`config.mk`:
```
export PLATFORM = asap7
export DESIGN_NAME = mmu_perm_ad_unit
export DESIGN_NICKNAME = d
export VERILOG_FILES = /design/src/rtl/mmu_perm_ad_unit.sv
export SDC_FILE = /design/constraint.sdc
export NUM_CORES = 1
export LEC_CHECK = 0
export BUFFER_PORTS_ARGS = -buffer_cell BUFx2_ASAP7_75t_R
export CORE_AREA = 1 1 20.5 20.7
export CORNER = BC
export DETAILED_ROUTE_END_ITERATION = 10
export DIE_AREA = 0 0 21.5 21.7
export SYNTH_ARGS = -nofsm -noshare
export SYNTH_HDL_FRONTEND = slang
export SYNTH_SLANG_ARGS = --single-unit
```
`constraint.sdc`:
```
# times in ps, capacitances in fF
create_clock -name clk -period 530 [get_ports clk]
set_input_delay 106 -clock clk [delete_from_list [all_inputs] [get_ports clk]]
set_output_delay 106 -clock clk [all_outputs]
set_load 10 [all_outputs]
```
`src/rtl/mmu_perm_ad_unit.sv`:
```
`default_nettype none
// ============================================================================
// Module   : mmu_perm_ad_unit
// Brief    : Sequential leaf-PTE permission check with software or hardware
//            managed Accessed/Dirty bits (PTE write-back with timeout).
// Revision : 1.0 - initial release
// ============================================================================
module mmu_perm_ad_unit #(
    parameter int PTE_W         = 32,
    parameter int PA_W          = 34,
    parameter bit USE_HW_SET_AD = 1'b0,
    parameter int TIMEOUT       = 255
) (
    input  logic             clk,
    input  logic             rst_n,
    input  logic             req_valid_i,
    output logic             req_ready_o,
    input  logic             req_user_i,
    input  logic [1:0]       req_acc_i,
    input  logic             req_mxr_i,
    input  logic             req_sum_i,
    input  logic [PTE_W-1:0] req_pte_i,
    input  logic [PA_W-1:0]  req_pte_addr_i,
    output logic             rsp_valid_o,
    input  logic             rsp_ready_i,
    output logic             rsp_allow_o,
    output logic [3:0]       rsp_fault_o,
    output logic [PTE_W-1:0] rsp_pte_o,
    output logic             mem_req_valid_o,
    input  logic             mem_req_ready_i,
    output logic [PA_W-1:0]  mem_addr_o,
    output logic [PTE_W-1:0] mem_wdata_o,
    input  logic             mem_rsp_valid_i,
    input  logic             mem_rsp_err_i
);

    localparam int              CNT_W       = $clog2(TIMEOUT + 1);
    localparam logic [CNT_W-1:0] TIMEOUT_CNT = CNT_W'(TIMEOUT);

    localparam logic [1:0] ACC_LOAD  = 2'd0;
    localparam logic [1:0] ACC_STORE = 2'd1;
    localparam logic [1:0] ACC_FETCH = 2'd2;
    localparam logic [1:0] ACC_ILL   = 2'd3;

    typedef enum logic [2:0] {
        S_IDLE     = 3'd0,
        S_CHECK    = 3'd1,
        S_WRITE    = 3'd2,
        S_WAIT_ACK = 3'd3,
        S_RESP     = 3'd4
    } state_t;

    state_t             state;
    state_t             state_next;

    logic               user;
    logic [1:0]         acc;
    logic               mxr;
    logic               sum;
    logic [PTE_W-1:0]   pte;
    logic [PA_W-1:0]    pte_addr;
    logic [PTE_W-1:0]   new_pte;
    logic [PTE_W-1:0]   rsp_pte;
    logic               allow;
    logic [3:0]         fault;
    logic [CNT_W-1:0]   cnt;

    logic [3:0]         perm_fault;
    logic               need_a;
    logic               need_d;
    logic [PTE_W-1:0]   upd_pte;
    logic [CNT_W-1:0]   cnt_inc;
    logic               timeout_hit;

    logic pv, pr, pw, px, pu, pa, pd;
    assign pv = pte[0];
    assign pr = pte[1];
    assign pw = pte[2];
    assign px = pte[3];
    assign pu = pte[4];
    assign pa = pte[6];
    assign pd = pte[7];

    // First matching condition wins; order encodes fault priority.
    always_comb begin
        perm_fault = 4'd0;
        if (acc == ACC_ILL)
            perm_fault = 4'd8;
        else if (!pv || (pw && !pr) || (!pr && !px))
            perm_fault = 4'd1;
        else if ((user && !pu) || (!user && pu && (acc == ACC_FETCH || !sum)))
            perm_fault = 4'd2;
        else if (acc == ACC_LOAD && !(pr || (mxr && px)))
            perm_fault = 4'd3;
        else if (acc == ACC_STORE && !pw)
            perm_fault = 4'd4;
        else if (acc == ACC_FETCH && !px)
            perm_fault = 4'd5;
    end

    always_comb begin
        need_a     = !pa;
        need_d     = (acc == ACC_STORE) && !pd;
        upd_pte    = pte;
        upd_pte[6] = 1'b1;
        if (acc == ACC_STORE)
            upd_pte[7] = 1'b1;
    end

    assign cnt_inc     = cnt + CNT_W'(1);
    assign timeout_hit = (cnt_inc == TIMEOUT_CNT);

    always_ff @(posedge clk or negedge rst_n) begin
        if (!rst_n)
            state <= S_IDLE;
        else
            state <= state_next;
    end

    always_comb begin
        state_next = state;
        case (state)
            S_IDLE:
                if (req_valid_i)
                    state_next = S_CHECK;
            S_CHECK:
                if (perm_fault == 4'd0 && (need_a || need_d) && USE_HW_SET_AD)
                    state_next = S_WRITE;
                else
                    state_next = S_RESP;
            S_WRITE:
                if (mem_req_ready_i)
                    state_next = S_WAIT_ACK;
            S_WAIT_ACK:
                if (mem_rsp_valid_i || timeout_hit)
                    state_next = S_RESP;
            S_RESP:
                if (rsp_ready_i)
                    state_next = S_IDLE;
            default:
                state_next = S_IDLE;
        endcase
    end

    always_ff @(posedge clk or negedge rst_n) begin
        if (!rst_n) begin
            user     <= 1'b0;
            acc      <= 2'd0;
            mxr      <= 1'b0;
            sum      <= 1'b0;
            pte      <= '0;
            pte_addr <= '0;
            new_pte  <= '0;
            rsp_pte  <= '0;
            allow    <= 1'b0;
            fault    <= 4'd0;
            cnt      <= '0;
        end else begin
            case (state)
                S_IDLE: begin
                    if (req_valid_i) begin
                        user     <= req_user_i;
                        acc      <= req_acc_i;
                        mxr      <= req_mxr_i;
                        sum      <= req_sum_i;
                        pte      <= req_pte_i;
                        pte_addr <= req_pte_addr_i;
                    end
                end
                S_CHECK: begin
                    new_pte <= upd_pte;
                    rsp_pte <= pte;
                    allow   <= 1'b0;
                    fault   <= 4'd0;
                    if (perm_fault != 4'd0)
                        fault <= perm_fault;
                    else if (!(need_a || need_d))
                        allow <= 1'b1;
                    else if (!USE_HW_SET_AD)
                        fault <= 4'd6;
                end
                S_WRITE: begin
                    if (mem_req_ready_i)
                        cnt <= '0;
                end
                S_WAIT_ACK: begin
                    cnt <= cnt_inc;
                    // A completion arriving with the final count beats the timeout.
                    if (mem_rsp_valid_i) begin
                        if (mem_rsp_err_i) begin
                            fault <= 4'd7;
                            allow <= 1'b0;
                        end else begin
                            fault   <= 4'd0;
                            allow   <= 1'b1;
                            rsp_pte <= new_pte;
                        end
                    end else if (timeout_hit) begin
                        fault <= 4'd7;
                        allow <= 1'b0;
                    end
                end
                default: ;
            endcase
        end
    end

    assign req_ready_o     = (state == S_IDLE);
    assign rsp_valid_o     = (state == S_RESP);
    assign rsp_allow_o     = allow;
    assign rsp_fault_o     = fault;
    assign rsp_pte_o       = rsp_pte;
    assign mem_req_valid_o = (state == S_WRITE);
    assign mem_addr_o      = pte_addr;
    assign mem_wdata_o     = new_pte;

endmodule
`default_nettype wire
```
==> results.toml, run 1 <==
[clocking]
clock_latency_ps = 64
cts_tree = "built"
clk_pin_slew_ps = 12
clock_path_buffers = 2
cts_sinks = 151
cts-hold-fix-buffers = 0
cts-root-buf = "BUFx4"
cts_setup_buffers = 0
cts_buffers = 17
cts_resized = 0
h-tree-depth = 4

[worst_setup_path]
crit_fanout = 64
reg2reg_depth = 6
crit_required_ps = 577
crit_path_start_kind = "register"
path_class = "register to register"
arrival_ps = 386
endpoint_kind = "register"

[place]
place_area_sq_um = 126
place.gp.congestion = 0.543
pre_cts_ws_ps = 201
hpwl_mm = 1.67
port_buffers = 183

[run_status]
status = "completed"

[cells_and_area]
area_growth_pct = 25.5
n_fill_cell = 1891
antenna_cells = 0
multi_input_area_sq_um = 38.9
regArea_sq_um = 57.2
drive_gt1_frac = 0.320
final_nets = 1128
fin_area_sq_um = 132

[timing]
fin_ws_ps = 190
fin_skew_ps = 4.14
hold_viol = 0
fmax_mhz = 2940
finalCritPeriodShare = 0.641
period_needed_ps = 340
rsz0062_at_grt = "no"
tightest_slew_ps = 254
slew_viol_final = 0
whs_ps = 40.1
relSlewSlack = 0.205
setup_violations = 0
setup_tns_ps = 0

[logic_synthesis]
syn_inst = 736
synthTopCellsByArea = "DFFASRHQNx1, AO21x1, OA21x2, NOR2x1, NAND2x1"
avgSynthCellArea_sq_um = 0.143
syn_area_sq_um = 105
yosysTopAreaCell = "DFFASRHQNx1"
synth-seq-area-share = 0.545
ys_ff_latch = 151
yosys_warnings = 1
yosysUniqueCellTypes = 29
synth_top_area_frac = 0.545

[die]
dieArea_sq_um = 467
start_util = 0.278
die_y_um = 21.7
num_io_pins = 184
die_w_um = 21.5
coreArea_sq_um = 378
rows = 72

[power_and_ir_drop]
pwr-share-seq = 0.308
p_clk_frac = 0.148
p_int_mw = 1.57
vdd_ir_drop_max_mv = 3.90
pwr_density_cell_nw_per_um2 = 22000
p_leak_nw = 60.3
switching_share = 0.460
pwr-share-comb = 0.544
power_switching_mw = 1.33

[global_routing]
grt_first_pass_wirelength_mm = 3.64
overflow = 0
grt_pass1_vias = 6619
grt_max_degree = 113
grt_use_total = 0.0620

[hold_path]
hold_depth = 1
hp-class = "register to register"

[drt]
wl_mm = 2.37
firstDrtPassIters = 2
vias_per_cell = 6.04
drc_errors = 0
wl_per_cell_um = 1.97
antenna_left = 0
vias = 7287
initialDrtViolationCount = 157

[flow_run]
maxCapViolations = 0
==> critical path, stage by stage (launching register included) <==
cell	delay, ps
DFFASRHQNx1	62
INVx1	22
AND3x1	18
BUFx3	37
AO21x2	80
NAND2x1	38
OA21x2	20
==> layer usage <==
| layer | track usage | vias to the layer above | wire length, um |
|---|---|---|---|
| M1 | - | 2788 | - |
| M2 | 0.136 | 3991 | 907 |
| M3 | 0.113 | 420 | 1060 |
| M4 | 0.0439 | 88 | 343 |
| M5 | 0.0146 | 0 | 59 |
| M6 | 0 | 0 | 0 |
| M7 | 0 | - | 0 |
==> kinds of logic (layout without fill, tap and decap cells) <==
group,after synthesis,after routing,synth area share
buffers and inverters,163,340,0.0845
DFF,151,151,0.545
AOI/OAI and AO/OA,205,205,0.187
other,1,151,0.000416
xor gates and xnor gates,2,2,0.00305
and+or+nand+nor,214,214,0.180
==> layout by cell type (no fill, tap or decap), types with 3 or more instances in the layout <==
cell type	netlist	layout
AND2x2	34	33
AND3x1	11	10
AO21x1	115	114
BUFx10	0	16
BUFx12	0	3
BUFx2	30	183
BUFx3	10	4
BUFx8	1	3
DFFASRHQNx1	151	151
INVx1	119	119
INVx3	0	3
INVx5	0	3
NAND2x1	68	68
NOR2x1	82	82
OA211x2	6	6
OA21x2	71	71
OAI21x1	6	6
OR3x1	8	8
OR4x1	6	6
TIEHIx1	1	151
==> cell type report <==
cell class / count / share of cell area
clock inverter: 8 / 0.00531
tie: 151 / 0.0501
inverter: 119 / 0.0395
tap: 144 / 0.0319
clock buffer: 24 / 0.0354
timing repair buffer: 189 / 0.108
sequential: 151 / 0.434
multi-input combinational: 421 / 0.295
==> path summary, 6_finish.rpt <==
| path | startpoint | end | slack (ps) |
|---|---|---|---|
| worst max-delay path | state[1] | rsp_pte_o[5] | 190 |
| max in group asynchronous | rst_n | mem_wdata_o[26] | 379 |
| worst min-delay path | mem_wdata_o[6] | mem_wdata_o[6] | 40 |
| worst max register to register | state[1] | rsp_pte_o[5] | 190 |
| min in group asynchronous | rst_n | mem_addr_o[24] | 55 |
| worst min register to register | mem_wdata_o[6] | mem_wdata_o[6] | 40 |
==> per-stage QoR <==
| step | std cells | util | power [mW] |
|---|---|---|---|
| 5_1_grt | 1207 | 0.349 | 3.00 |
| 6_report | 1207 | 0.349 | 2.90 |
| 3_3_place_gp | 1174 | 0.334 | 2.47 |
| 3_5_place_dp | 1174 | 0.334 | 2.48 |
| 4_1_cts | 1206 | 0.348 | 2.91 |
| 2_1_floorplan | 886 | - | 2.20 |
==> registers in the layout, indices dropped and copies added (netlist names), 2 cells and up <==
register	count
pte	32
mem_wdata_o	32
cnt	8
rsp_pte_o	32
rsp_fault_o	4
acc	2
state	3
mem_addr_o	34
==> Yosys cell counts (all sizes together) <==
| master | count |
|---|---|
| OAI22 | 2 |
| AOI21 | 2 |
| INV | 119 |
| AND2 | 34 |
| AND3 | 11 |
| XOR2 | 1 |
| XNOR2 | 1 |
| AO21 | 115 |
| OR4 | 7 |
| OA21 | 71 |
| OR2 | 1 |
| AO22 | 1 |
| AND4 | 1 |
| AO32 | 1 |
| OR5 | 1 |
| NAND2 | 68 |
| NOR2 | 82 |
| AOI22 | 1 |
| DFFASRHQN | 151 |
| OAI21 | 6 |
| OA211 | 6 |
| BUF | 44 |
| OR3 | 9 |
| TIEHI | 1 |
==> power by group through the flow <==
stage | registers [mW] | logic, mW | clock network [mW]
5_1_grt | 0.909 | 1.64 | 0.450
6_report | 0.894 | 1.58 | 0.428
2_1_floorplan | 0.869 | 1.33 | 0
3_3_place_gp | 0.903 | 1.57 | 0
4_1_cts | 0.896 | 1.58 | 0.436
3_5_place_dp | 0.903 | 1.58 | 0
(Power assumes the default switching activity.)
==> run 2: changes to the inputs <==
- ABC_AREA: not set -> 1
- CORE_AREA: 1 1 20.5 20.7 -> 1 1 21 21.2
- DIE_AREA: 0 0 21.5 21.7 -> 0 0 22 22.2
- clock period: 530 -> 310 ps (I/O delays scaled with it)
==> run 2 against run 1 <==
Net effect: area after synthesis rose by 5.3%; clock power rose by 67%; worst setup slack got worse by 180 ps; sequential share of layout area fell by 2.0 points; combinational power rose by 60%; flip-flop and latch count did not move; non-clock buffer count rose by 11.
==> results.toml, run 2 <==
[clocking]
clock_latency_ps = 66
h-tree-depth = 4
cts-hold-fix-buffers = 0
cts_buffers = 17
cts-root-buf = "BUFx4"
clock_path_buffers = 2
cts_sinks = 151
clk_pin_slew_ps = 16
cts_tree = "built"

[logic_synthesis]
synth_top_area_frac = 0.517
avgSynthCellArea_sq_um = 0.143
ys_ff_latch = 151
synth-seq-area-share = 0.517
yosysUniqueCellTypes = 33
ys.flop_type = "DFFASRHQNx1"
yosysMostFrequentCell = "INVx1"
synth_common_cells = "INVx1, DFFASRHQNx1, AO21x1"
syn_area_sq_um = 111
yosys_warnings = 1
synthTopCellsByArea = "DFFASRHQNx1, AO21x1, AND3x1, INVx1, AO221x1"
syn_inst = 775
yosysTopAreaCell = "DFFASRHQNx1"
async_flop_share = 1.00

[power_and_ir_drop]
pwr-share-seq = 0.295
p_leak_nw = 60.4
pwr_density_cell_nw_per_um2 = 33300
vdd_ir_drop_max_mv = 8.46
p_int_mw = 2.34
switching_share = 0.491
pwr-share-comb = 0.550
power_switching_mw = 2.26
p_clk_frac = 0.156

[cells_and_area]
final_nets = 1171
final_common_cell = "BUFx2"
n_fill_cell = 1952
largest_reg_flops = 34
multi_input_area_sq_um = 41.1
layout_common_cells = "BUFx2, INVx1, DFFASRHQNx1, TIEHIx1, AO21x1"
area_growth_pct = 24.9
utilization = 0.347
antenna_cells = 0
drive_gt1_frac = 0.268
regArea_sq_um = 57.2

[drt]
initialDrtViolationCount = 286
antenna_left = 0
drc_errors = 0
wl_per_cell_um = 2.24
firstDrtPassIters = 4
vias = 8298
wl_mm = 2.81
vias_per_cell = 6.62

[worst_setup_path]
crit_fanout = 18
reg2reg_depth = 6
path_class = "register to output port"
ff2ff_setup_slack_ps = 61
timing.rr.start = "state[1]"
crit_path_start_kind = "register"
arrival_ps = 237
reg2reg_to = "rsp_pte_o[26]"
endpoint_kind = "output port"
crit_required_ps = 248

[global_routing]
grt_pass1_vias = 7718
grt_use_total = 0.0692
grt_max_degree = 61
overflow = 0
grt_first_pass_wirelength_mm = 4.18

[place]
hpwl_mm = 1.96
port_buffers = 183
pre_cts_ws_ps = 65.4
place.gp.congestion = 0.576

[die]
rows = 74
die_y_um = 22.2
start_util = 0.278
num_io_pins = 184
dieArea_sq_um = 488
die_w_um = 22
coreArea_sq_um = 398

[timing]
setup_tns_ps = 0
rsz0062_at_grt = "no"
hold_viol = 0
setup_violations = 0
relSlewSlack = 0.446
tightest_slew_ps = 177
fmax_mhz = 3350
fin_ws_ps = 11.5
finalCritPeriodShare = 0.963
period_needed_ps = 299
slew_viol_final = 0
fin_skew_ps = 6.21

[flow_run]
maxCapViolations = 0

[hold_path]
hp-class = "input port to asynchronous set/reset pin"

[run_status]
status = "completed"
[run 2: cell types whose count changed in the layout (fill, tap and decap cells not counted), moves of 11 or more]
cell     delta
AND2x2     -31
AND3x1     +93
AO221x1    +33
BUFx3      +11
INVx1      +39
NAND2x1    -51
NOR2x1     -39
OA21x2     -34
OAI21x1    +18
[run 2: worst max-delay path: stages (launching register included)]
cell and delay, ps:
DFFASRHQNx1 64, INVx5 26, NOR2x2 19, BUFx3 24, BUFx2 31
[run 2: stage by stage]
| step | area (sq um) | instances | hold slack [ps] | total power, mW |
|---|---|---|---|---|
| after floorplan | 117 | 925 | 36.9 | 3.47 |
| after global placement | 132 | 1219 | 38.1 | 3.90 |
| after detailed placement | 132 | 1219 | 39.1 | 3.91 |
| after CTS | 138 | 1251 | 8.29 | 4.63 |
| after global routing | 138 | 1254 | 4.32 | 4.75 |
| final | 138 | 1254 | 7.21 | 4.60 |
[run 2: layout make-up]
type / instances / area share
Clock buffer: 18 / 0.0256
Clock inverter: 14 / 0.0201
Inverter: 165 / 0.0542
Multi-Input combinational cell: 406 / 0.298
Sequential cell: 151 / 0.414
Tap cell: 148 / 0.0312
Tie cell: 151 / 0.0478
Timing Repair Buffer: 200 / 0.109
Timing Repair inverter: 1 / 0.000422
[run 2: routing by layer]
metal | wire length [um] | track usage
M2 | 1090 | 0.156
M3 | 1320 | 0.135
M4 | 316 | 0.0316
M5 | 84 | 0.0179
M6 | 0 | 0
M7 | 0 | 0
[run 2: cell families (layout without fill, tap and decap cells)]
family,Yosys count,after routing,synth area share
compound gates,216,216,0.205
xor+xnor,2,2,0.00290
buf+inv,217,398,0.111
flops,151,151,0.517
other cells,1,151,0.000395
simple gates,188,188,0.163
[run 2: what timing repair did]
action                     CTS  global route
resized for setup            1             0
gates cloned                 0             1
setup endpoints to repair    1             1
setup buffers                0             2
[run 2: how the worst max path moves through the flow]
stage / startpoint / to / depth (start not counted)
6_report: state[1] / req_ready_o / 4
5_1_grt: state[1] / req_ready_o / 4
4_1_cts: state[1] / req_ready_o / 4
3_5_place_dp: state[1] / state[1] / 6
3_3_place_gp: state[1] / state[1] / 6
2_1_floorplan: state[2] / state[1] / 6
[run 2: power groups by stage]
stage | registers (mW) | clock network [mW] | logic, mW
final | 1.35 | 0.715 | 2.53
after global routing | 1.37 | 0.751 | 2.63
after CTS | 1.36 | 0.725 | 2.55
after detailed placement | 1.37 | 0 | 2.54
after global placement | 1.37 | 0 | 2.53
after floorplan | 1.34 | 0 | 2.13
==> run 3: changes to the inputs <==
- SETUP_SLACK_MARGIN: not set -> 40.0
==> run 3 against run 2 <==
Net effect: cell count grew 0.24%; die area is the same; global-route usage grew 0.11 points; fmax grew 15%; power grew 0.35%; critical path depth is the same; clock skew shrank 0.12 ps; hold slack lost 0.21 ps; combinational power is essentially flat; final area grew 0.25%; largest cell class unchanged; highest routed layer unchanged.
==> results.toml, run 3 (same netlist as run 2, synthesis figures left out) <==
[place]
place.gp.congestion = 0.576
hpwl_mm = 1.96
place_area_sq_um = 132
port_buffers = 183

[worst_setup_path]
cp_cell_sequence = "BUFx3 > INVx1 > AND3x1 > BUFx4f"
cp_slowest_cell = "DFFASRHQNx1"
crit_fanout = 3
crit_cells = 4
crit_path_start_kind = "register"
reg2reg_depth = 7
reg2reg_to = "rsp_pte_o[28]"
endpoint_kind = "output port"
arrival_ps = 199
crit_required_ps = 248
path_class = "register to output port"
timing.rr.start = "state[1]"
critPathTopFamily = "buffers and inverters"
crit_buf_inv = 3
max_stage_delay_ps = 51
ff2ff_setup_slack_ps = 58

[clocking]
cts_tree = "built"
cts-root-buf = "BUFx4"
clock_latency_ps = 66
cts_sinks = 151
cts_buffers = 17
clk_pin_slew_ps = 17
h-tree-depth = 4
clock_path_buffers = 2

[timing]
finalCritPeriodShare = 0.841
setup_violations = 0
fin_skew_ps = 6.09
rsz0062_at_grt = "no"
hold_viol = 0
tightest_slew_ps = 180
relSlewSlack = 0.437
period_needed_ps = 261
slew_viol_final = 0
setup_tns_ps = 0
fmax_mhz = 3840

[die]
rows = 74
dieArea_sq_um = 488
coreArea_sq_um = 398
die_w_um = 22
start_util = 0.278
num_io_pins = 184
die_y_um = 22.2

[power_and_ir_drop]
power.total_mw = 4.61
vdd_ir_drop_max_mv = 8.46
pwr_density_cell_nw_per_um2 = 33300
p_leak_nw = 60.7

[flow_run]
maxCapViolations = 0

[cells_and_area]
fin_area_sq_um = 139
drive_gt1_frac = 0.270
antenna_cells = 0
utilization = 0.348
final_nets = 1174
layout_common_cells = "BUFx2, INVx1, DFFASRHQNx1, TIEHIx1, AO21x1"
final_common_cell = "BUFx2"
area_growth_pct = 25.2
largest_reg_flops = 34

[drt]
vias_per_cell = 6.63
wl_per_cell_um = 2.25
vias = 8337
wirelength_m2_mm = 1.09
antenna_left = 0
firstDrtPassIters = 4
drc_errors = 0
initialDrtViolationCount = 277
wl_m4_um = 328
wl_m3_mm = 1.32
routed.top_layer = "M5"
wl_mm = 2.83

[hold_path]
hp-class = "input port to asynchronous set/reset pin"

[global_routing]
grt_pass1_vias = 7779
overflow = 0
grt_max_degree = 61
grt_first_pass_wirelength_mm = 4.24
grt_use_total = 0.0704

[run_status]
status = "completed"
## run 3: cell types whose count changed in the layout (fill, tap and decap cells not counted), sizes merged
cell / previous run / this run
BUF: 218 / 221
## run 3: power by group
group | total [mW] | leakage, nW | switching [mW] | internal [mW]
clock | 0.716 | 4.66 | 0.356 | 0.360
combinational | 2.55 | 38.8 | 1.74 | 0.807
sequential | 1.35 | 17.3 | 0.158 | 1.19
total | 4.61 | 60.7 | 2.26 | 2.35
## run 3: routing by layer
layer	track usage	up-vias
M7	0	-
M6	0	0
M5	0.0181	0
M4	0.0317	100
M3	0.139	518
M2	0.156	4704
M1	-	3015
## run 3: metrics by stage
step	hold WS (ps)	setup WS, ps	std cells
2_1_floorplan	36.9	113	925
3_3_place_gp	38.1	68.4	1219
3_5_place_dp	39.1	65.4	1219
4_1_cts	8.29	43.0	1256
5_1_grt	4.32	40.3	1257
6_report	7.00	49.3	1257
## run 3: repair_timing
action | CTS | global route
setup buffers | 4 | 1
hold buffers | 0 | 0
resized for setup | 2 | 3
gates cloned | 1 | 0
endpoints found under the setup margin | 2 | 2
pin swaps | 0 | 1
## run 3: final cells by class
| cell class | instances | area (sq um) |
|---|---|---|
| repair buffers | 203 | 15.4 |
| repair inverters | 1 | 0.0583 |
| flip-flops and latches | 151 | 57.2 |
| tie cells | 151 | 6.60 |
| multi-input cells | 406 | 41.1 |
| inverters | 165 | 7.49 |
| clock inverters | 14 | 2.77 |
| clock buffers | 18 | 3.54 |
| fillers | 1952 | 260 |
| well taps | 148 | 4.32 |
## run 3: worst max path at each step
stage | from | slack, ps | to
6_report | state[2] | 49 | rsp_valid_o
5_1_grt | state[2] | 40 | rsp_valid_o
4_1_cts | state[2] | 43 | req_ready_o
3_5_place_dp | state[1] | 65 | state[1]
3_3_place_gp | state[1] | 68 | state[1]
2_1_floorplan | state[2] | 113 | state[1]
